This run uses the ASAP7 PDK with modified .lib files. The gates' delay, capacitance and power values were changed, so the results differ from those of the original ASAP7. The other PDK files (.lef, .gds, wire RC) are unchanged.

--- src/rtl/alu_status_handler_if.sv ---
`default_nettype none
// ============================================================================
//  Module      : alu_status_handler_if
//  Description : ALU status bus between the retiring ALU / control unit side
//                (master) and the status/exception handler (slave).
//  Revision    : 1.0 - initial release
// ============================================================================
interface alu_status_handler_if #(
    parameter int CNT_W = 8
);
    // Retirement side
    logic             alu_valid;
    logic [3:0]       ALU_ctrl;
    logic [7:0]       ALU_status;
    logic [31:0]      pc;
    logic [1:0]       exc_mask;
    logic             clear_sticky;
    logic             exc_ack;

    // Handler side
    logic [7:0]       last_status;
    logic [7:0]       sticky_status;
    logic             exc_req;
    logic [3:0]       exc_cause;
    logic [31:0]      exc_epc;
    logic             stall;
    logic [CNT_W-1:0] exc_count;

    modport master (
        output alu_valid, ALU_ctrl, ALU_status, pc, exc_mask, clear_sticky, exc_ack,
        input  last_status, sticky_status, exc_req, exc_cause, exc_epc, stall, exc_count
    );

    modport slave (
        input  alu_valid, ALU_ctrl, ALU_status, pc, exc_mask, clear_sticky, exc_ack,
        output last_status, sticky_status, exc_req, exc_cause, exc_epc, stall, exc_count
    );
endinterface
`default_nettype wire

--- src/rtl/alu_status_handler.sv ---
`default_nettype none
// ============================================================================
//  Module      : alu_status_handler
//  Description : Consumer end of the ALU status bus. Captures the status of
//                each retiring op, keeps sticky ovf/carry/div0/timeout flags,
//                and raises a MIPS-style exception request (cause + EPC) with
//                a req/ack handshake, stalling the pipe while it is open.
//  Revision    : 1.0 - initial release
// ============================================================================
module alu_status_handler #(
    parameter logic [3:0] OV_CAUSE    = 4'd12,
    parameter logic [3:0] DZ_CAUSE    = 4'd15,
    parameter int         ACK_TIMEOUT = 16,
    parameter int         CNT_W       = 8
) (
    input  logic                clk,
    input  logic                rst,
    alu_status_handler_if.slave bus
);

    localparam int                 c_TMO_W    = $clog2(ACK_TIMEOUT + 1);
    localparam logic [c_TMO_W-1:0] c_TMO_LAST = c_TMO_W'(ACK_TIMEOUT);
    localparam logic [c_TMO_W-1:0] c_TMO_ONE  = c_TMO_W'(1);
    localparam logic [CNT_W-1:0]   c_CNT_MAX  = '1;
    localparam logic [CNT_W-1:0]   c_CNT_ONE  = CNT_W'(1);

    localparam logic [1:0] c_ST_IDLE  = 2'd0;
    localparam logic [1:0] c_ST_REQ   = 2'd1;
    localparam logic [1:0] c_ST_DRAIN = 2'd2;

    logic [1:0]         r_state;
    logic [1:0]         w_state_nxt;
    logic               w_exc_req;
    logic               w_stall;

    logic               w_sample;
    logic               w_dz;
    logic               w_ov;
    logic               w_fault;
    logic               w_tmo_hit;
    logic [7:0]         w_sticky_set;

    logic [c_TMO_W-1:0] r_tmo;
    logic [7:0]         r_last_status;
    logic [7:0]         r_sticky;
    logic [3:0]         r_exc_cause;
    logic [31:0]        r_exc_epc;
    logic [CNT_W-1:0]   r_exc_count;

    // The op code and reserved status bits carry no information for this block.
    logic               w_unused_ok;
    assign w_unused_ok = &{1'b0, bus.ALU_ctrl, bus.ALU_status[1:0]};

    // Status is only taken while the pipe is not stalled.
    assign w_sample  = (r_state == c_ST_IDLE) && bus.alu_valid;
    assign w_dz      = w_sample && bus.ALU_status[2] && bus.exc_mask[1];
    assign w_ov      = w_sample && bus.ALU_status[6] && bus.exc_mask[0];
    assign w_fault   = w_dz || w_ov;
    // An ack arriving in the last allowed cycle still counts as an ack.
    assign w_tmo_hit = (r_state == c_ST_REQ) && !bus.exc_ack && (r_tmo == c_TMO_LAST);

    assign w_sticky_set = {1'b0,
                           w_sample && bus.ALU_status[6],
                           w_sample && bus.ALU_status[5],
                           2'b00,
                           w_sample && bus.ALU_status[2],
                           w_tmo_hit,
                           1'b0};

    // Exception handshake state register.
    always_ff @(posedge clk) begin
        if (rst) begin
            r_state <= c_ST_IDLE;
        end else begin
            r_state <= w_state_nxt;
        end
    end

    // Next-state and handshake outputs.
    always_comb begin
        w_state_nxt = r_state;
        w_exc_req   = 1'b0;
        w_stall     = 1'b1;
        case (r_state)
            c_ST_IDLE: begin
                w_stall = 1'b0;
                if (w_fault) begin
                    w_state_nxt = c_ST_REQ;
                end
            end
            c_ST_REQ: begin
                w_exc_req = 1'b1;
                if (bus.exc_ack || w_tmo_hit) begin
                    w_state_nxt = c_ST_DRAIN;
                end
            end
            c_ST_DRAIN: begin
                w_state_nxt = c_ST_IDLE;
            end
            default: begin
                w_state_nxt = c_ST_IDLE;
            end
        endcase
    end

    // Ack timeout counter: 1 in the first REQ cycle, counting while REQ persists.
    always_ff @(posedge clk) begin
        if (rst) begin
            r_tmo <= '0;
        end else if (w_state_nxt == c_ST_REQ) begin
            r_tmo <= (r_state == c_ST_REQ) ? (r_tmo + c_TMO_ONE) : c_TMO_ONE;
        end else begin
            r_tmo <= '0;
        end
    end

    // Last-status capture and sticky flag accumulation (a set beats a clear).
    always_ff @(posedge clk) begin
        if (rst) begin
            r_last_status <= 8'h00;
            r_sticky      <= 8'h00;
        end else begin
            if (w_sample) begin
                r_last_status <= {bus.ALU_status[7:2], 2'b00};
            end
            r_sticky <= (bus.clear_sticky ? 8'h00 : r_sticky) | w_sticky_set;
        end
    end

    // Cause/EPC latch and saturating exception counter, updated on each fault.
    always_ff @(posedge clk) begin
        if (rst) begin
            r_exc_cause <= 4'd0;
            r_exc_epc   <= 32'd0;
            r_exc_count <= '0;
        end else if (w_fault) begin
            r_exc_cause <= w_dz ? DZ_CAUSE : OV_CAUSE;
            r_exc_epc   <= bus.pc;
            if (r_exc_count != c_CNT_MAX) begin
                r_exc_count <= r_exc_count + c_CNT_ONE;
            end
        end
    end

    assign bus.last_status   = r_last_status;
    assign bus.sticky_status = r_sticky;
    assign bus.exc_req       = w_exc_req;
    assign bus.exc_cause     = r_exc_cause;
    assign bus.exc_epc       = r_exc_epc;
    assign bus.stall         = w_stall;
    assign bus.exc_count     = r_exc_count;

endmodule
`default_nettype wire

--- src/flat_wrapper.sv ---
// flat-port wrapper written by rule: the top's interface ports become plain ports
module alu_status_handler_flat 
#(
    parameter logic [3:0] OV_CAUSE    = 4'd12,
    parameter logic [3:0] DZ_CAUSE    = 4'd15,
    parameter int         ACK_TIMEOUT = 16,
    parameter int         CNT_W       = 8
)
  (clk, rst, bus_alu_valid, bus_ALU_ctrl, bus_ALU_status, bus_pc, bus_exc_mask, bus_clear_sticky, bus_exc_ack, bus_last_status, bus_sticky_status, bus_exc_req, bus_exc_cause, bus_exc_epc, bus_stall, bus_exc_count);
  alu_status_handler_if #(.CNT_W(CNT_W)) bus_i ();
  input  logic clk;
  input  logic rst;
  input wire logic [$bits(bus_i.alu_valid)-1:0] bus_alu_valid;
  input wire logic [$bits(bus_i.ALU_ctrl)-1:0] bus_ALU_ctrl;
  input wire logic [$bits(bus_i.ALU_status)-1:0] bus_ALU_status;
  input wire logic [$bits(bus_i.pc)-1:0] bus_pc;
  input wire logic [$bits(bus_i.exc_mask)-1:0] bus_exc_mask;
  input wire logic [$bits(bus_i.clear_sticky)-1:0] bus_clear_sticky;
  input wire logic [$bits(bus_i.exc_ack)-1:0] bus_exc_ack;
  output wire logic [$bits(bus_i.last_status)-1:0] bus_last_status;
  output wire logic [$bits(bus_i.sticky_status)-1:0] bus_sticky_status;
  output wire logic [$bits(bus_i.exc_req)-1:0] bus_exc_req;
  output wire logic [$bits(bus_i.exc_cause)-1:0] bus_exc_cause;
  output wire logic [$bits(bus_i.exc_epc)-1:0] bus_exc_epc;
  output wire logic [$bits(bus_i.stall)-1:0] bus_stall;
  output wire logic [$bits(bus_i.exc_count)-1:0] bus_exc_count;
  assign bus_i.alu_valid = bus_alu_valid;
  assign bus_i.ALU_ctrl = bus_ALU_ctrl;
  assign bus_i.ALU_status = bus_ALU_status;
  assign bus_i.pc = bus_pc;
  assign bus_i.exc_mask = bus_exc_mask;
  assign bus_i.clear_sticky = bus_clear_sticky;
  assign bus_i.exc_ack = bus_exc_ack;
  assign bus_last_status = bus_i.last_status;
  assign bus_sticky_status = bus_i.sticky_status;
  assign bus_exc_req = bus_i.exc_req;
  assign bus_exc_cause = bus_i.exc_cause;
  assign bus_exc_epc = bus_i.exc_epc;
  assign bus_stall = bus_i.stall;
  assign bus_exc_count = bus_i.exc_count;
  alu_status_handler #(.OV_CAUSE(OV_CAUSE), .DZ_CAUSE(DZ_CAUSE), .ACK_TIMEOUT(ACK_TIMEOUT), .CNT_W(CNT_W)) u_core (.clk(clk), .rst(rst), .bus(bus_i));
endmodule
--- config.mk ---
export PLATFORM = asap7
export DESIGN_NAME = alu_status_handler_flat
export DESIGN_NICKNAME = d
export VERILOG_FILES = /design/src/rtl/alu_status_handler_if.sv /design/src/rtl/alu_status_handler.sv /design/src/flat_wrapper.sv
export SDC_FILE = /design/constraint.sdc
export NUM_CORES = 1
export LEC_CHECK = 0
export ABC_CLOCK_PERIOD_IN_PS = 540
export BC_NLDM_LIB_FILES = /design/modified/asap7sc7p5t_AO_RVT_FF_nldm_211120.lib /design/modified/asap7sc7p5t_INVBUF_RVT_FF_nldm_220122.lib /design/modified/asap7sc7p5t_OA_RVT_FF_nldm_211120.lib /design/modified/asap7sc7p5t_SIMPLE_RVT_FF_nldm_211120.lib /design/modified/asap7sc7p5t_SEQ_RVT_FF_nldm_220123.lib
export BUFFER_PORTS_ARGS = -buffer_cell BUFx2_ASAP7_75t_R
export CAP_MARGIN = 0
export CORE_AREA = 1 1 7 13.1
export CORNER = BC
export DETAILED_ROUTE_END_ITERATION = 12
export DIE_AREA = 0 0 8 14.1
export PLACE_DENSITY = 0.93
export SYNTH_ARGS = -nofsm -noshare
export SYNTH_HDL_FRONTEND = slang
export SYNTH_SLANG_ARGS = --single-unit
--- constraint.sdc ---
# times in ps, capacitances in fF
create_clock -name clk -period 540 [get_ports clk]
set_input_delay 108 -clock clk [delete_from_list [all_inputs] [get_ports clk]]
set_output_delay 108 -clock clk [all_outputs]
set_load 5 [all_outputs]
--- asap7_excerpts/config.mk ---
# From asap7/config.mk (excerpt)
# The design's config.mk overrides what is set with ?=.
export DONT_USE_CELLS          = *x1p*_ASAP7* *xp*_ASAP7*
export DONT_USE_CELLS          += SDF* ICG*
export PLACE_DENSITY ?= 0.60
export MIN_ROUTING_LAYER       ?= M2
export MIN_CLK_ROUTING_LAYER   ?= M4
export MAX_ROUTING_LAYER       ?= M7
--- asap7_excerpts/tech.lef ---
# From asap7/lef/asap7_tech_1x_201209.lef (excerpt)
LAYER M2
  TYPE ROUTING ;
  DIRECTION HORIZONTAL ;
  WIDTH 0.018 ;
  PITCH 0.045 0.036 ;
END M2
LAYER M3
  TYPE ROUTING ;
  DIRECTION VERTICAL ;
  PITCH 0.036 ;
  WIDTH 0.018 ;
END M3
LAYER M4
  TYPE ROUTING ;
  DIRECTION HORIZONTAL ;
  PITCH 0.048 ;
  WIDTH 0.024 ;
END M4
LAYER M5
  TYPE ROUTING ;
  DIRECTION VERTICAL ;
  PITCH 0.048 ;
  WIDTH 0.024 ;
END M5
LAYER M6
  TYPE ROUTING ;
  DIRECTION HORIZONTAL ;
  PITCH 0.064 ;
  WIDTH 0.032 ;
END M6
LAYER M7
  TYPE ROUTING ;
  DIRECTION VERTICAL ;
  PITCH 0.064 ;
  WIDTH 0.032 ;
  TYPE ROUTING ;
  DIRECTION VERTICAL ;
END M7
# From asap7/lef/asap7sc7p5t_28_R_1x_220121a.lef (excerpt)
SITE asap7sc7p5t
  CLASS CORE ;
  SIZE 0.054 BY 0.270 ;
END asap7sc7p5t
--- asap7_excerpts/setRC.tcl ---
# From asap7/setRC.tcl (excerpt)
# Resistance in kohm and capacitance in fF, per um of wire. Final timing uses extracted values instead.
set_layer_rc -layer M2 -resistance 4.62311E-02 -capacitance 1.84542E-01
set_layer_rc -layer M3 -resistance 3.63251E-02 -capacitance 1.53955E-01
set_layer_rc -layer M4 -resistance 2.03083E-02 -capacitance 1.89434E-01
set_layer_rc -layer M5 -resistance 1.93005E-02 -capacitance 1.71593E-01
set_layer_rc -layer M6 -resistance 1.18619E-02 -capacitance 1.76146E-01
set_layer_rc -layer M7 -resistance 1.25311E-02 -capacitance 1.47030E-01
set_wire_rc -signal -resistance 3.23151E-02 -capacitance 1.73323E-01
set_wire_rc -clock -resistance 5.13971E-02 -capacitance 1.44549E-01
--- asap7_excerpts/modified/cells.lib ---
/* modified .lib (not the original values) */
/* An excerpt, not the whole library; the values are the modified ones that the flow read. It holds,
   for a selection of cell families, the type with the most total area after synthesis of run 1. It
   also covers part of the worst setup path after layout of run 1. Some of that path's arcs have
   their delay table, with only the index points near the path's slews and loads. Further tables are
   examples, with their first few index points only. All files have the units and conditions of the
   first. Other cells, attributes and tables are omitted. */
/* /design/modified/asap7sc7p5t_AO_RVT_FF_nldm_211120.lib (modified) */
library (asap7sc7p5t_AO_RVT_FF_nldm_211120) {
  delay_model : table_lookup;
  capacitive_load_unit (1,ff);
  leakage_power_unit : "1pW";
  time_unit : "1ps";
  voltage_unit : "1V";
  input_threshold_pct_fall : 50;
  input_threshold_pct_rise : 50;
  nom_voltage : 0.77;
  output_threshold_pct_fall : 50;
  output_threshold_pct_rise : 50;
  slew_lower_threshold_pct_fall : 10;
  slew_lower_threshold_pct_rise : 10;
  slew_upper_threshold_pct_fall : 90;
  slew_upper_threshold_pct_rise : 90;
  lu_table_template (delay_template_7x7_x1) {
    variable_1 : input_net_transition;
    variable_2 : total_output_net_capacitance;
  }
  power_lut_template (power_template_7x7_x1) {
    variable_1 : input_transition_time;
    variable_2 : total_output_net_capacitance;
  }
  cell (AO21x1_ASAP7_75t_R) {
    area : 0.08748;
    leakage_power () {
      value : 109.08;
    }
    pin (Y) {
      direction : output;
      function : "(A1 * A2) + (B)";
      timing () {
        related_pin : "A1";
        timing_sense : positive_unate;
        timing_type : combinational;
        cell_rise (delay_template_7x7_x1) {
          index_1 ("5, 10, 20");
          index_2 ("0.72, 1.44");
          values ( \
            "17.7199, 20.9889", \
            "18.9816, 22.2559", \
            "21.0707, 24.4048" \
          );
        }
      }
      internal_power () {
        related_pin : "B";
        when : "(!A1 * !A2)";
        rise_power (power_template_7x7_x1) {
          index_1 ("5, 10, 20");
          index_2 ("0.72, 1.44, 2.88");
          values ( \
            "0.0759834, 0.079558, 0.082658", \
            "0.072335, 0.0752764, 0.078485", \
            "0.0701988, 0.0728651, 0.0762537" \
          );
        }
      }
    }
    pin (A1) {
      direction : input;
      capacitance : 0.458806;
      rise_capacitance : 0.458806;
      fall_capacitance : 0.452582;
    }
    pin (A2) {
      direction : input;
      capacitance : 0.469288;
      rise_capacitance : 0.469288;
      fall_capacitance : 0.469161;
    }
    pin (B) {
      direction : input;
      capacitance : 0.469503;
      rise_capacitance : 0.463845;
      fall_capacitance : 0.469503;
    }
  }
}
/* /design/modified/asap7sc7p5t_INVBUF_RVT_FF_nldm_220122.lib (modified) */
library (asap7sc7p5t_INVBUF_RVT_FF_nldm_211120) {
  lu_table_template (delay_template_7x7_x1) {
    variable_1 : input_net_transition;
    variable_2 : total_output_net_capacitance;
  }
  cell (BUFx2_ASAP7_75t_R) {
    area : 0.0729;
    leakage_power () {
      value : 75.6714;
    }
    pin (Y) {
      direction : output;
      function : "A";
      timing () {
        related_pin : "A";
        timing_sense : positive_unate;
        timing_type : combinational;
        cell_rise (delay_template_7x7_x1) {
          index_1 ("20, 40, 80");
          index_2 ("2.88, 5.76");
          values ( \
            "34.9204, 42.2881", \
            "41.7312, 49.1233", \
            "50.5827, 58.1476" \
          );
        }
      }
    }
    pin (A) {
      direction : input;
      capacitance : 0.605894;
      rise_capacitance : 0.605894;
      fall_capacitance : 0.605541;
    }
  }
  cell (INVx1_ASAP7_75t_R) {
    area : 0.04374;
    leakage_power () {
      value : 49.2505;
    }
    pin (Y) {
      direction : output;
      function : "!A";
      timing () {
        related_pin : "A";
        timing_sense : negative_unate;
        timing_type : combinational;
        cell_rise (delay_template_7x7_x1) {
          index_1 ("20, 40, 80, 160");
          index_2 ("1.44, 2.88, 5.76");
          values ( \
            "17.9096, 24.9152, 36.7007", \
            "23.8486, 33.2331, 47.4433", \
            "32.2248, 44.7346, 63.8651", \
            "43.8732, 60.541, 86.6444" \
          );
        }
      }
    }
    pin (A) {
      direction : input;
      capacitance : 0.690553;
      rise_capacitance : 0.690515;
      fall_capacitance : 0.690553;
    }
  }
}
/* /design/modified/asap7sc7p5t_OA_RVT_FF_nldm_211120.lib (modified) */
library (asap7sc7p5t_OA_RVT_FF_nldm_211120) {
  lu_table_template (delay_template_7x7_x1) {
    variable_1 : input_net_transition;
    variable_2 : total_output_net_capacitance;
  }
  power_lut_template (power_template_7x7_x1) {
    variable_1 : input_transition_time;
    variable_2 : total_output_net_capacitance;
  }
  cell (OA211x2_ASAP7_75t_R) {
    area : 0.11664;
    leakage_power () {
      value : 108.771;
    }
    pin (Y) {
      direction : output;
      function : "(A1 * B * C) + (A2 * B * C)";
      timing () {
        related_pin : "A1";
        timing_sense : positive_unate;
        timing_type : combinational;
        cell_rise (delay_template_7x7_x1) {
          index_1 ("5, 10");
          index_2 ("1.44, 2.88, 5.76");
          values ( \
            "26.1347, 30.0287, 36.4603", \
            "28.0512, 31.8161, 38.2786" \
          );
        }
      }
      internal_power () {
        related_pin : "C";
        when : "(!A1 * A2 * B)";
        rise_power (power_template_7x7_x1) {
          index_1 ("5, 10, 20");
          index_2 ("1.44, 2.88");
          values ( \
            "0.227359, 0.233302", \
            "0.22525, 0.230993", \
            "0.222633, 0.227485" \
          );
        }
      }
    }
    pin (A1) {
      direction : input;
      capacitance : 0.524931;
      rise_capacitance : 0.52054;
      fall_capacitance : 0.524931;
    }
    pin (A2) {
      direction : input;
      capacitance : 0.553306;
      rise_capacitance : 0.552965;
      fall_capacitance : 0.553306;
    }
    pin (B) {
      direction : input;
      capacitance : 0.423906;
      rise_capacitance : 0.423906;
      fall_capacitance : 0.417382;
    }
    pin (C) {
      direction : input;
      capacitance : 0.433843;
      rise_capacitance : 0.433843;
      fall_capacitance : 0.425968;
    }
  }
}
/* /design/modified/asap7sc7p5t_SIMPLE_RVT_FF_nldm_211120.lib (modified) */
library (asap7sc7p5t_SIMPLE_RVT_FF_nldm_250407) {
  lu_table_template (delay_template_7x7) {
    variable_1 : input_net_transition;
    variable_2 : total_output_net_capacitance;
  }
  cell (AND2x2_ASAP7_75t_R) {
    area : 0.08748;
    cell_leakage_power : 138.912;
    leakage_power () {
      value : 138.912;
    }
    pin (Y) {
      direction : output;
      function : "(A * B)";
      timing () {
        related_pin : "A";
        timing_sense : positive_unate;
        timing_type : combinational;
        cell_rise (delay_template_7x7) {
          index_1 ("5, 10");
          index_2 ("1.44, 2.88");
          values ( \
            "18.3248, 21.4625", \
            "19.5479, 22.6826" \
          );
        }
      }
    }
    pin (A) {
      direction : input;
      capacitance : 0.51463;
      rise_capacitance : 0.51463;
      fall_capacitance : 0.504355;
    }
    pin (B) {
      direction : input;
      capacitance : 0.52508;
      rise_capacitance : 0.524286;
      fall_capacitance : 0.52508;
    }
  }
  cell (NAND2x1_ASAP7_75t_R) {
    area : 0.08748;
    cell_leakage_power : 89.818;
    leakage_power () {
      value : 89.818;
    }
    pin (Y) {
      direction : output;
      function : "(!A) + (!B)";
      timing () {
        related_pin : "A";
        timing_sense : negative_unate;
        timing_type : combinational;
        cell_rise (delay_template_7x7) {
          index_1 ("5, 10");
          index_2 ("0.72, 1.44");
          values ( \
            "8.06514, 10.1475", \
            "9.76974, 11.8645" \
          );
        }
      }
    }
    pin (A) {
      direction : input;
      capacitance : 1.02503;
      rise_capacitance : 1.02503;
      fall_capacitance : 0.993044;
    }
    pin (B) {
      direction : input;
      capacitance : 1.02652;
      rise_capacitance : 1.02499;
      fall_capacitance : 1.02652;
    }
  }
  cell (NOR2x1_ASAP7_75t_R) {
    area : 0.08748;
    cell_leakage_power : 52.7538;
    leakage_power () {
      value : 52.7538;
    }
    pin (Y) {
      direction : output;
      function : "(!A * !B)";
      timing () {
        related_pin : "A";
        timing_sense : negative_unate;
        timing_type : combinational;
        cell_rise (delay_template_7x7) {
          index_1 ("5, 10, 20");
          index_2 ("0.72, 1.44, 2.88");
          values ( \
            "7.55087, 9.65316, 13.765", \
            "8.90717, 11.0766, 15.2089", \
            "10.6545, 13.241, 17.8328" \
          );
        }
      }
    }
    pin (A) {
      direction : input;
      capacitance : 1.02407;
      rise_capacitance : 0.989585;
      fall_capacitance : 1.02407;
    }
    pin (B) {
      direction : input;
      capacitance : 1.03794;
      rise_capacitance : 1.03794;
      fall_capacitance : 1.0361;
    }
  }
  cell (OR3x1_ASAP7_75t_R) {
    area : 0.08748;
    cell_leakage_power : 85.9119;
    leakage_power () {
      value : 85.9119;
    }
    pin (Y) {
      direction : output;
      function : "(A) + (B) + (C)";
      timing () {
        related_pin : "A";
        timing_sense : positive_unate;
        timing_type : combinational;
        cell_rise (delay_template_7x7) {
          index_1 ("5, 10");
          index_2 ("0.72, 1.44, 2.88");
          values ( \
            "12.5818, 15.2033, 20.1169", \
            "14.3542, 16.979, 21.9021" \
          );
        }
      }
    }
    pin (A) {
      direction : input;
      capacitance : 0.575252;
      rise_capacitance : 0.575252;
      fall_capacitance : 0.574171;
    }
    pin (B) {
      direction : input;
      capacitance : 0.539605;
      rise_capacitance : 0.529285;
      fall_capacitance : 0.539605;
    }
    pin (C) {
      direction : input;
      capacitance : 0.568716;
      rise_capacitance : 0.557183;
      fall_capacitance : 0.568716;
    }
  }
  cell (TIELOx1_ASAP7_75t_R) {
    area : 0.04374;
    cell_leakage_power : 1.75863;
    leakage_power () {
      value : 1.75863;
    }
    pin (L) {
      direction : output;
      function : "0";
    }
  }
  cell (XNOR2x2_ASAP7_75t_R) {
    area : 0.16038;
    cell_leakage_power : 138.929;
    leakage_power () {
      value : 138.929;
    }
    pin (Y) {
      direction : output;
      function : "(A * B) + (!A * !B)";
      timing () {
        related_pin : "A";
        timing_sense : non_unate;
        timing_type : combinational;
        cell_rise (delay_template_7x7) {
          index_1 ("5, 10");
          index_2 ("1.44, 2.88, 5.76");
          values ( \
            "21.15, 23.4628, 27.615", \
            "22.3285, 24.6468, 28.7948" \
          );
        }
      }
    }
    pin (A) {
      direction : input;
      capacitance : 0.757568;
      rise_capacitance : 0.753081;
      fall_capacitance : 0.757568;
    }
    pin (B) {
      direction : input;
      capacitance : 0.710038;
      rise_capacitance : 0.710038;
      fall_capacitance : 0.642752;
    }
  }
}
/* /design/modified/asap7sc7p5t_SEQ_RVT_FF_nldm_220123.lib (modified) */
library (asap7sc7p5t_SEQ_RVT_FF_nldm_220123) {
  lu_table_template (delay_template_7x7) {
    variable_1 : input_net_transition;
    variable_2 : total_output_net_capacitance;
  }
  power_lut_template (passive_power_template_7x1) {
    variable_1 : input_transition_time;
  }
  cell (DFFHQNx1_ASAP7_75t_R) {
    area : 0.2916;
    leakage_power () {
      value : 247.145;
    }
    pin (QN) {
      direction : output;
      function : "IQN";
      timing () {
        related_pin : "CLK";
        timing_sense : non_unate;
        timing_type : rising_edge;
        cell_fall (delay_template_7x7) {
          index_1 ("20, 40");
          index_2 ("1.44, 2.88, 5.76, 11.52");
          values ( \
            "54.8453, 62.7527, 74.8935, 95.1602", \
            "60.2174, 68.123, 80.2635, 100.516" \
          );
        }
      }
    }
    pin (CLK) {
      direction : input;
      capacitance : 0.422828;
      rise_capacitance : 0.419134;
      fall_capacitance : 0.422828;
      internal_power () {
        when : "(!D * !QN)";
        fall_power (passive_power_template_7x1) {
          index_1 ("5, 10, 20");
          values ( \
            "0.423364, 0.419947, 0.416905" \
          );
        }
      }
    }
    pin (D) {
      direction : input;
      capacitance : 0.503293;
      rise_capacitance : 0.503293;
      fall_capacitance : 0.501597;
    }
    ff (IQN,IQNN) {
      clocked_on : "CLK";
      next_state : "!D";
    }
  }
}
Results with the modified .lib:
---- Cells and area after synthesis of run 1, for the excerpt's cell types ----
cells by type
  library cell                   count  total area (µm²)
  DFFHQNx1                       59     17.204
  OA211x2                        36     4.199
  AO21x1                         37     3.237
  INVx1                          59     2.581
  BUFx2                          22     1.604
  NOR2x1                         16     1.400
  XNOR2x2                        4      0.642
  NAND2x1                        7      0.612
  OR3x1                          6      0.525
  AND2x2                         3      0.262
  TIELOx1                        1      0.044
  types not in the excerpt (18)  39     4.884
  all cells                      289    37.194

---- Cell delays on the worst setup path of the routed design of run 1 ----
Loads are pin plus wire capacitance. Wire resistance can move a delay away from a plain table lookup.
launch
  path kind ............................... register to output
  clock arrival at the launching flip-flop .. 84.0 ps
arcs
  library cell  timing arc  transitions  wire delay to the input (ps)  input transition (ps)  load capacitance (fF)  cell delay (ps)
  DFFHQNx1      CLK->QN     rise->fall   0.0                           23.9                   3.69                   67.1
  INVx1         A->Y        fall->rise   0.3                           40.3                   4.10                   39.2
  BUFx2         A->Y        rise->rise   0.3                           52.5                   5.30                   50.6
end of the path
  data arrival time ....................... 241.8 ps
  required time ........................... 432.0 ps
  slack ................................... 190.2 ps

Results with the modified .lib:
==> results.py, run 1 <==
metrics = {
    "synth": {
        "netlist_top_cells_count": "DFFHQNx1_ASAP7_75t_R, INVx1_ASAP7_75t_R, AO21x1_ASAP7_75t_R",
        "synth_top_area_share_pct": 46.3,
        "async_reset_ff_share_pct": 0,
        "primary_flip_flop_cell_chosen_by_synthesis_mapping": "DFFHQNx1_ASAP7_75t_R",
        "synthesis_stage_register_bit_count": 59,
        "seq_total_area_yosys_pct": 46.3,
        "yosysTopAreaCell": "DFFHQNx1_ASAP7_75t_R",
        "synth.cell_area_sq_um": 37.2,
        "avgSynthCellArea_sq_um": 0.129,
        "yosysWarningCount": 1,
        "ys_types": 29,
        "instance_count_of_the_mapped_netlist": 289,
        "synth_top_cells_by_area": "DFFHQNx1_ASAP7_75t_R, OA211x2_ASAP7_75t_R, AO21x1_ASAP7_75t_R, INVx1_ASAP7_75t_R, BUFx2_ASAP7_75t_R",
    },
    "final_layout": {
        "synthToLayoutAreaGrowth_pct": 24.0,
        "num-nets-final": 430,
        "final_cells": 468,
        "post_route_cells_drive_above_1_share_pct": 45.0,
        "antenna-diode-count": 0,
    },
    "timing": {
        "worst_rel_slew_slack_pct": 34.8,
        "timing.fmax_mhz": 2860,
        "postLayoutSetupSlackWorst_ps": 190,
        "fin_crit_sh_pct": 64.8,
        "timing.setup.tns_ps": 0,
        "maxSlewViolCount": 0,
        "hold_violations": 0,
        "worst_clock_skew_ps": 4.00,
        "grt_setup_unrepaired": "no",
        "worst-slew-pin-transition_ps": 209,
        "total_setup_violations_reported_at_the_end_of_the_flow": 0,
        "finalCriticalPeriod_ps": 350,
    },
    "power_and_ir_drop": {
        "cellLeakagePower_nw": 33.9,
        "report.power.total_mw": 0.250,
        "peakVddDrop_mv": 0.968,
        "power.density_cell_area_nw_per_um2": 5420,
    },
    "route": {
        "drt_drc_violations_left": 0,
        "m3WireLength_um": 326,
        "routedLengthm2_um": 279,
        "route.m4.wl_um": 92,
        "drtIter0Drc": 41,
        "route.final.wire_length_um": 742,
        "drt-vias-per-instance": 5.97,
        "num_vias": 2794,
        "antenna_left": 0,
        "wl_per_cell_um": 1.59,
        "detailedRoute.firstPassIterationCount": 4,
    },
    "cts": {
        "clk_root_buffer_cell": "BUFx4_ASAP7_75t_R",
        "cts.repair.resized": 0,
        "cts_tree": "built",
        "cts.sink_count": 59,
        "clockBufferDepth": 2,
        "clock_tree.htree_level_count": 3,
        "path_clk_slew_ps": 24,
        "postCtsSetupBuffers": 0,
        "cts_hold_buffers": 0,
        "cts_inserted_buffers": 9,
        "worstSkewPairLatency_ps": 84,
    },
    "global_route": {
        "maximum_number_of_pins_on_one_net_before_global_route_repair": 47,
        "first_pass_grt_wire_length_um": 1190,
        "grt_pass1_vias": 2710,
        "grt_overflow": 0,
        "globalRouteTotalUtil_pct": 8.32,
    },
    "placement": {
        "detailedPlacementHpwl_um": 540,
        "post_place_worst_slack_ps": 134,
        "port_buffers": 100,
        "numPlacedInstances": 456,
        "globalplace.congestion": 0.538,
    },
    "floorplan": {
        "die-area_sq_um": 113,
        "die_w_um": 8,
        "row_count": 44,
        "core_area_sq_um": 70.6,
        "initial_utilization_pct": 52.7,
        "die_h_um": 14.1,
        "number_of_top_level_design_ports": 113,
    },
    "setup_path": {
        "cp-start-kind": "flop",
        "critPathArrivalTime_ps": 242,
        "critPathCaptureType": "output port",
        "timing_worst_setup_path_type": "reg2out",
        "critical_path.max_fanout": 5,
        "r2r-start": "u_core.r_state[0]",
        "worst-endpoint-required_ps": 432,
        "setup.worst_path.start": "u_core.bus.exc_count[0]",
    },
    "min_path": {
        "hold_class": "reg2reg",
        "holdCritStartpoint": "u_core.bus.exc_cause[2]",
    },
    "run": {
        "cap_viol_max_count": 0,
    },
    "status": {
        "outcome": "finished, final reports clean",
    },
}
-- per-stage QoR --
step | cell area, sq um | utilization [%] | hold slack [ps]
6_report | 46.1 | 65.4 | 51.8
5_1_grt | 46.1 | 65.4 | 47.8
4_1_cts | 46.1 | 65.4 | 51.0
3_5_place_dp | 44.9 | 63.6 | 50.8
3_3_place_gp | 44.9 | 63.6 | 50.9
2_1_floorplan | 37.4 | - | 48.8
-- layout by cell type, fill, tap and decap left out, drive strengths merged, types with 2 or more instances in the layout --
cell,Yosys,routed
NOR2,16,16
NAND2,7,7
OA21,9,9
OAI21,2,2
AO21,37,37
DFFHQN,59,59
TIELO,1,6
OR4,4,4
AOI21,4,4
OA211,36,36
OR2,2,2
BUF,27,113
OR3,6,6
AND2,3,3
NAND3,2,2
INV,59,59
AND3,5,5
XNOR2,4,4
-- path summary, 6_finish.rpt --
path | end | slack (ps) | cells past startpoint
worst max-delay path | bus_exc_count[0] | 190 | 2
worst min-delay path | u_core.bus.exc_cause[2] | 52 | 1
worst max register to register | u_core.bus.exc_epc[31] | 232 | 3
worst min register to register | u_core.bus.exc_cause[2] | 52 | 1
-- logic make-up (layout without fill, tap and decap cells) --
| family | Yosys count | after routing | synth area share, % |
|---|---|---|---|
| flops | 59 | 59 | 46.3 |
| other cells | 1 | 6 | 0.118 |
| compound gates | 92 | 92 | 25.9 |
| simple gates | 47 | 47 | 12.5 |
| buf+inv | 86 | 172 | 13.5 |
| xor+xnor | 4 | 4 | 1.72 |
-- where the power goes --
part | switching [mW] | internal (mW)
Clock | 0.0465 | 0.0279
Combinational | 0.0443 | 0.0242
Sequential | 0.00411 | 0.103
-- final cells by class --
type,instances,area [sq um]
clock buffer,12,1.22
fill,377,24.4
inverter,59,2.58
multi-input combinational,143,14.9
sequential,59,17.2
tap,88,2.57
tie,6,0.262
timing repair buffer,101,7.38
-- critical path, cell delays in order, from the launching register on --
cell and delay (ps):
DFFHQNx1_ASAP7_75t_R 67, INVx1_ASAP7_75t_R 39, BUFx2_ASAP7_75t_R 51
-- state kept, by name (all words and copies together) (netlist names) --
| name | count |
|---|---|
| u_core.bus.exc_cause | 2 |
| u_core.bus.last_status | 6 |
| u_core.r_state | 2 |
| u_core.bus.exc_epc | 32 |
| u_core.bus.sticky_status | 4 |
| u_core.bus.exc_count | 8 |
| u_core.r_tmo | 5 |
-- layer usage --
layer	vias up	part of all wire, %	track usage (%)
M7	-	0	0
M6	0	0	0
M5	0	5.8	4.10
M4	51	12	4.21
M3	214	44	15.2
M2	1417	38	17.6
M1	1112	-	-
Note: power is estimated with default switching activity, not from simulation.
==> run 2: changes to the inputs <==
--- a/config.mk
+++ b/config.mk
@@ -5,15 +5,15 @@
 export SDC_FILE = /design/constraint.sdc
 export NUM_CORES = 1
 export LEC_CHECK = 0
-export ABC_CLOCK_PERIOD_IN_PS = 540
+export ABC_CLOCK_PERIOD_IN_PS = 350
 export BC_NLDM_LIB_FILES = /design/modified/asap7sc7p5t_AO_RVT_FF_nldm_211120.lib /design/modified/asap7sc7p5t_INVBUF_RVT_FF_nldm_220122.lib /design/modified/asap7sc7p5t_OA_RVT_FF_nldm_211120.lib /design/modified/asap7sc7p5t_SIMPLE_RVT_FF_nldm_211120.lib /design/modified/asap7sc7p5t_SEQ_RVT_FF_nldm_220123.lib
 export BUFFER_PORTS_ARGS = -buffer_cell BUFx2_ASAP7_75t_R
 export CAP_MARGIN = 0
-export CORE_AREA = 1 1 7 13.1
+export CORE_AREA = 1 1 7.2 13.5
 export CORNER = BC
 export DETAILED_ROUTE_END_ITERATION = 12
-export DIE_AREA = 0 0 8 14.1
-export PLACE_DENSITY = 0.93
+export DIE_AREA = 0 0 8.2 14.5
+export PLACE_DENSITY = 0.88
 export SYNTH_ARGS = -nofsm -noshare
 export SYNTH_HDL_FRONTEND = slang
 export SYNTH_SLANG_ARGS = --single-unit
==> constraint.sdc (replaced) <==
# times in ps, capacitances in fF
create_clock -name clk -period 350 [get_ports clk]
set_input_delay 70 -clock clk [delete_from_list [all_inputs] [get_ports clk]]
set_output_delay 70 -clock clk [all_outputs]
set_load 5 [all_outputs]
Results with the modified .lib:
==> results.py, run 2 (same netlist as run 1, synthesis figures left out) <==
metrics = {
    "setup_path": {
        "timing.critical_path.slowest_stage_cell": "DFFHQNx1_ASAP7_75t_R",
        "critPathArrivalTime_ps": 241,
        "worst_r2r_endpoint": "u_core.bus.exc_cause[1]",
        "crit_buf_inv": 2,
        "cp_slowest_stage_delay_ps": 67,
        "worst_reg_to_reg_setup_slack_ps": 83,
        "timing_worst_setup_path_type": "reg2out",
        "critPathCaptureType": "output port",
        "r2r-start": "u_core.r_state[0]",
        "reg2reg_depth": 5,
        "critical_path.max_fanout": 5,
        "critical-path-top-delay-family": "buffers and inverters",
        "worst-endpoint-required_ps": 280,
        "cp-start-kind": "flop",
        "critical_path_depth": 2,
        "worstPathCellList": "INVx1 -> BUFx2",
    },
    "timing": {
        "hold_violations": 0,
        "finalCriticalPeriod_ps": 311,
        "worst-slew-pin-transition_ps": 82.1,
        "timing.setup.tns_ps": 0,
        "postLayoutSetupSlackWorst_ps": 38.5,
        "worst_clock_skew_ps": 4.32,
        "fin_crit_sh_pct": 89.0,
        "grt_setup_unrepaired": "no",
        "total_setup_violations_reported_at_the_end_of_the_flow": 0,
        "worst_rel_slew_slack_pct": 74.3,
        "maxSlewViolCount": 0,
        "timing.fmax_mhz": 3210,
        "worst_hold_slack_ps": 13.6,
    },
    "global_route": {
        "grt_overflow": 0,
        "globalRouteTotalUtil_pct": 7.75,
        "first_pass_grt_wire_length_um": 1180,
        "maximum_number_of_pins_on_one_net_before_global_route_repair": 34,
        "gr-max-usage-layer": "M2",
        "grt.m4_usage_pct": 4.56,
        "m3_usage_pct": 14.0,
        "grt_pass1_vias": 2687,
        "groute.layer.m2.usage_pct": 16.6,
    },
    "cts": {
        "cts_inserted_buffers": 9,
        "path_clk_slew_ps": 25,
        "cts.sink_count": 59,
        "cts_tree": "built",
        "postCtsSetupBuffers": 0,
        "clockBufferDepth": 2,
        "clock_tree.htree_level_count": 3,
        "cts.repair.resized": 0,
        "worstSkewPairLatency_ps": 86,
        "clk_root_buffer_cell": "BUFx4_ASAP7_75t_R",
        "cts_hold_buffers": 0,
    },
    "final_layout": {
        "num-nets-final": 434,
        "largest_register_ffs": 32,
        "final_cells": 479,
        "post_route_cells_drive_above_1_share_pct": 46.0,
        "nFillCells": 401,
        "antenna-diode-count": 0,
        "synthToLayoutAreaGrowth_pct": 25.8,
        "mostFrequentLayoutCell": "BUFx2_ASAP7_75t_R",
        "mostFrequentLayoutCells": "BUFx2_ASAP7_75t_R, INVx1_ASAP7_75t_R, DFFHQNx1_ASAP7_75t_R, AO21x1_ASAP7_75t_R, OA211x2_ASAP7_75t_R",
    },
    "power_and_ir_drop": {
        "share_comb_of_total_power_pct": 27.4,
        "sequential_power_share_pct": 42.2,
        "peakVddDrop_mv": 2.08,
        "net_switching_component_of_the_power_mw": 0.158,
        "intPower_mw": 0.233,
        "power.share.switching_pct": 40.4,
        "cellLeakagePower_nw": 34.4,
        "clock_power_share_pct": 30.4,
        "power.density_cell_area_nw_per_um2": 8350,
    },
    "status": {
        "outcome": "finished, final reports clean",
    },
    "route": {
        "drtIter0Drc": 30,
        "antenna_left": 0,
        "num_vias": 2737,
        "drt_drc_violations_left": 0,
        "detailedRoute.firstPassIterationCount": 3,
        "drt-vias-per-instance": 5.71,
        "route.final.wire_length_um": 726,
        "wl_per_cell_um": 1.52,
    },
    "floorplan": {
        "die-area_sq_um": 119,
        "core_area_sq_um": 76.5,
        "die_w_um": 8.20,
        "initial_utilization_pct": 48.6,
        "die_h_um": 14.5,
        "number_of_top_level_design_ports": 113,
        "row_count": 46,
    },
    "min_path": {
        "min_to": "u_core.bus.exc_epc[9]",
        "hold_class": "in2reg",
        "min_delay_path_depth": 2,
        "holdCritStartpoint": "bus_pc[9]",
    },
    "placement": {
        "globalplace.congestion": 0.525,
        "detailedPlacementHpwl_um": 548,
        "post_place_worst_slack_ps": 58.5,
        "port_buffers": 100,
        "numPlacedInstances": 464,
    },
    "run": {
        "cap_viol_max_count": 0,
    },
}
[run 2: cell count changes in the layout (fill, tap and decap cells not counted), sizes merged]
cell,delta
BUF,+1
INV,+6
[run 2: worst max-delay path by stage]
stage | start | end
finish | u_core.bus.exc_count[0] | bus_exc_count[0]
global placement | bus_alu_valid | u_core.bus.exc_cause[1]
CTS | u_core.bus.exc_count[0] | bus_exc_count[0]
detailed placement | bus_alu_valid | u_core.bus.exc_cause[1]
global route | u_core.bus.exc_count[0] | bus_exc_count[0]
floorplan | bus_ALU_status[2] | u_core.bus.exc_count[1]
[run 2: power by group through the flow]
stage | Combinational [mW] | Sequential (mW) | Clock, mW
2_1_floorplan | 0.0870 | 0.170 | 0
3_3_place_gp | 0.106 | 0.171 | 0
3_5_place_dp | 0.107 | 0.171 | 0
4_1_cts | 0.108 | 0.165 | 0.122
5_1_grt | 0.113 | 0.166 | 0.129
6_report | 0.107 | 0.165 | 0.119
[run 2: layout make-up]
| type | count | area, sq um | share of cell area [%] |
|---|---|---|---|
| Timing Repair Buffer | 105 | 7.84 | 16.8 |
| Sequential cell | 59 | 17.2 | 36.8 |
| Multi-Input combinational cell | 143 | 14.9 | 31.9 |
| Tap cell | 92 | 2.68 | 5.73 |
| Clock inverter | 6 | 0.379 | 0.810 |
| Tie cell | 6 | 0.262 | 0.561 |
| Inverter | 59 | 2.58 | 5.52 |
| Clock buffer | 9 | 0.919 | 1.96 |
[run 2: metal layers]
layer	share of wire (%)	routed length (um)	vias to the layer above
M5	5.0	36	0
M2	38	274	1386
M6	0	0	0
M7	0	0	-
M3	44	322	185
M1	-	-	1123
M4	13	93	43
[run 2: through the flow]
stage	util (%)	instance area [sq um]	power, mW
6_report	61.2	46.8	0.391
5_1_grt	61.2	46.8	0.407
4_1_cts	61.2	46.8	0.394
3_5_place_dp	59.5	45.5	0.278
3_3_place_gp	59.5	45.5	0.277
2_1_floorplan	-	37.4	0.257
==> run 3: changes to the inputs <==
--- a/config.mk
+++ b/config.mk
@@ -5,14 +5,15 @@
 export SDC_FILE = /design/constraint.sdc
 export NUM_CORES = 1
 export LEC_CHECK = 0
+export ABC_AREA = 1
 export ABC_CLOCK_PERIOD_IN_PS = 350
 export BC_NLDM_LIB_FILES = /design/modified/asap7sc7p5t_AO_RVT_FF_nldm_211120.lib /design/modified/asap7sc7p5t_INVBUF_RVT_FF_nldm_220122.lib /design/modified/asap7sc7p5t_OA_RVT_FF_nldm_211120.lib /design/modified/asap7sc7p5t_SIMPLE_RVT_FF_nldm_211120.lib /design/modified/asap7sc7p5t_SEQ_RVT_FF_nldm_220123.lib
 export BUFFER_PORTS_ARGS = -buffer_cell BUFx2_ASAP7_75t_R
 export CAP_MARGIN = 0
-export CORE_AREA = 1 1 7.2 13.5
+export CORE_AREA = 1 1 7.5 14.1
 export CORNER = BC
 export DETAILED_ROUTE_END_ITERATION = 12
-export DIE_AREA = 0 0 8.2 14.5
+export DIE_AREA = 0 0 8.5 15.1
 export PLACE_DENSITY = 0.88
 export SYNTH_ARGS = -nofsm -noshare
 export SYNTH_HDL_FRONTEND = slang
Results with the modified .lib:
==> results.py, run 3 <==
metrics = {
    "power_and_ir_drop": {
        "net_switching_component_of_the_power_mw": 0.157,
        "power.density_cell_area_nw_per_um2": 7560,
        "power.share.switching_pct": 39.8,
        "clock_power_share_pct": 34.0,
        "intPower_mw": 0.237,
        "cellLeakagePower_nw": 39.6,
        "sequential_power_share_pct": 40.8,
        "share_comb_of_total_power_pct": 25.2,
        "peakVddDrop_mv": 2.02,
    },
    "setup_path": {
        "crit_buf_inv": 2,
        "critical_path.max_fanout": 4,
        "critPathArrivalTime_ps": 234,
        "critPathCaptureType": "output port",
        "critical-path-top-delay-family": "buffers and inverters",
        "worstPathCellList": "INVx1 -> NOR2x1 -> BUFx2",
        "timing_worst_setup_path_type": "reg2out",
        "cp_slowest_stage_delay_ps": 62,
        "worst-endpoint-required_ps": 280,
        "timing.critical_path.slowest_stage_cell": "DFFHQNx1_ASAP7_75t_R",
        "cp-start-kind": "flop",
    },
    "route": {
        "route.final.wire_length_um": 731,
        "drtIter0Drc": 25,
        "antenna_left": 0,
        "drt-vias-per-instance": 5.22,
        "drt_drc_violations_left": 0,
        "detailedRoute.firstPassIterationCount": 3,
        "num_vias": 2760,
        "wl_per_cell_um": 1.38,
    },
    "floorplan": {
        "number_of_top_level_design_ports": 113,
        "die_h_um": 15.1,
        "die_w_um": 8.50,
        "core_area_sq_um": 83.3,
        "die-area_sq_um": 128,
        "initial_utilization_pct": 50.2,
        "row_count": 48,
    },
    "cts": {
        "cts_hold_buffers": 0,
        "clockBufferDepth": 2,
        "cts.sink_count": 59,
        "cts.repair.resized": 0,
        "postCtsSetupBuffers": 0,
        "worstSkewPairLatency_ps": 86,
        "clk_root_buffer_cell": "BUFx4_ASAP7_75t_R",
        "cts_tree": "built",
        "path_clk_slew_ps": 25,
        "cts_inserted_buffers": 9,
        "clock_tree.htree_level_count": 3,
    },
    "global_route": {
        "grt_pass1_vias": 2830,
        "maximum_number_of_pins_on_one_net_before_global_route_repair": 48,
        "first_pass_grt_wire_length_um": 1190,
        "globalRouteTotalUtil_pct": 7.43,
        "grt_overflow": 0,
    },
    "placement": {
        "detailedPlacementHpwl_um": 545,
        "globalplace.congestion": 0.551,
        "instance_area_at_placement_sq_um": 50.6,
        "port_buffers": 100,
        "post_place_worst_slack_ps": 34.3,
        "numPlacedInstances": 513,
    },
    "synth": {
        "netlist_top_cells_count": "NAND2x1_ASAP7_75t_R, INVx1_ASAP7_75t_R, DFFHQNx1_ASAP7_75t_R",
        "yosysMostFrequentCell": "NAND2x1_ASAP7_75t_R",
        "instance_count_of_the_mapped_netlist": 328,
        "async_reset_ff_share_pct": 0,
        "avgSynthCellArea_sq_um": 0.127,
        "synth_top_cells_by_area": "DFFHQNx1_ASAP7_75t_R, NAND2x1_ASAP7_75t_R, AOI21x1_ASAP7_75t_R, INVx1_ASAP7_75t_R, NAND3x1_ASAP7_75t_R",
        "seq_total_area_yosys_pct": 41.2,
        "synth.cell_area_sq_um": 41.8,
        "synthesis_stage_register_bit_count": 59,
        "primary_flip_flop_cell_chosen_by_synthesis_mapping": "DFFHQNx1_ASAP7_75t_R",
        "yosysTopAreaCell": "DFFHQNx1_ASAP7_75t_R",
        "ys_types": 20,
        "yosysWarningCount": 1,
        "synth_top_area_share_pct": 41.2,
    },
    "final_layout": {
        "largest_register_ffs": 32,
        "finalInstanceArea_sq_um": 52.2,
        "final_cells": 529,
        "synthToLayoutAreaGrowth_pct": 24.9,
        "num-nets-final": 479,
        "mostFrequentLayoutCell": "BUFx2_ASAP7_75t_R",
        "post_route_cells_drive_above_1_share_pct": 33.7,
        "antenna-diode-count": 0,
        "mostFrequentLayoutCells": "BUFx2_ASAP7_75t_R, NAND2x1_ASAP7_75t_R, INVx1_ASAP7_75t_R, DFFHQNx1_ASAP7_75t_R, AOI21x1_ASAP7_75t_R",
    },
    "timing": {
        "worst_clock_skew_ps": 4.47,
        "timing.fmax_mhz": 3290,
        "finalCriticalPeriod_ps": 304,
        "hold_violations": 0,
        "postLayoutSetupSlackWorst_ps": 45.9,
        "worst-slew-pin-transition_ps": 124,
        "grt_setup_unrepaired": "no",
        "fin_crit_sh_pct": 86.9,
        "maxSlewViolCount": 0,
        "total_setup_violations_reported_at_the_end_of_the_flow": 0,
        "worst_hold_slack_ps": 6.53,
        "timing.setup.tns_ps": 0,
        "worst_rel_slew_slack_pct": 61.2,
    },
    "run": {
        "cap_viol_max_count": 0,
    },
    "status": {
        "outcome": "finished, final reports clean",
    },
    "min_path": {
        "hold_class": "in2reg",
    },
}
==> run 3: kinds of logic after synthesis <==
| group | synth area share, % |
|---|---|
| other | 0.105 |
| DFF | 41.2 |
| and+or+nand+nor | 28.6 |
| xor gates and xnor gates | 3.46 |
| buffers and inverters | 11.5 |
| AOI/OAI and AO/OA | 15.1 |
==> run 3: layout make-up <==
type | count | area [sq um]
multi-input combinational | 186 | 19.7
tie | 6 | 0.262
clock buffer | 15 | 1.53
tap | 96 | 2.80
inverter | 61 | 2.74
clock inverter | 1 | 0.0583
sequential | 59 | 17.2
timing repair buffer | 105 | 7.84
fill | 465 | 31.1
==> run 3: per-layer routing <==
metal / wire, um / track usage, % / vias to the layer above
M1: - / - / 1169
M2: 274 / 15.3 / 1383
M3: 300 / 12.9 / 162
M4: 116 / 5.54 / 46
M5: 40 / 3.39 / 0
M6: 0 / 0 / 0
M7: 0 / 0 / -
==> run 3: metrics by stage <==
stage	util, %	total power, mW
detailed placement	60.7	0.267
finish	62.6	0.395
global placement	60.7	0.266
floorplan	-	0.246
global route	62.6	0.411
CTS	62.6	0.399
==> run 3: power groups by stage <==
stage	clock network [mW]	registers, mW	logic [mW]
2_1_floorplan	0	0.166	0.0799
3_3_place_gp	0	0.167	0.0994
3_5_place_dp	0	0.167	0.100
4_1_cts	0.137	0.161	0.101
5_1_grt	0.145	0.162	0.105
6_report	0.134	0.161	0.0996
==> run 3: worst paths after layout <==
| kind | startpoint | end | slack (ps) | cells past startpoint |
|---|---|---|---|---|
| worst max register to register | u_core.r_state[0] | u_core.bus.exc_epc[23] | 62 | 6 |
| worst min-delay path | bus_ALU_status[4] | u_core.bus.last_status[4] | 7 | 2 |
| worst max-delay path | u_core.r_state[1] | bus_exc_req | 46 | 3 |
| worst min register to register | u_core.bus.exc_count[7] | u_core.bus.exc_count[7] | 52 | 1 |
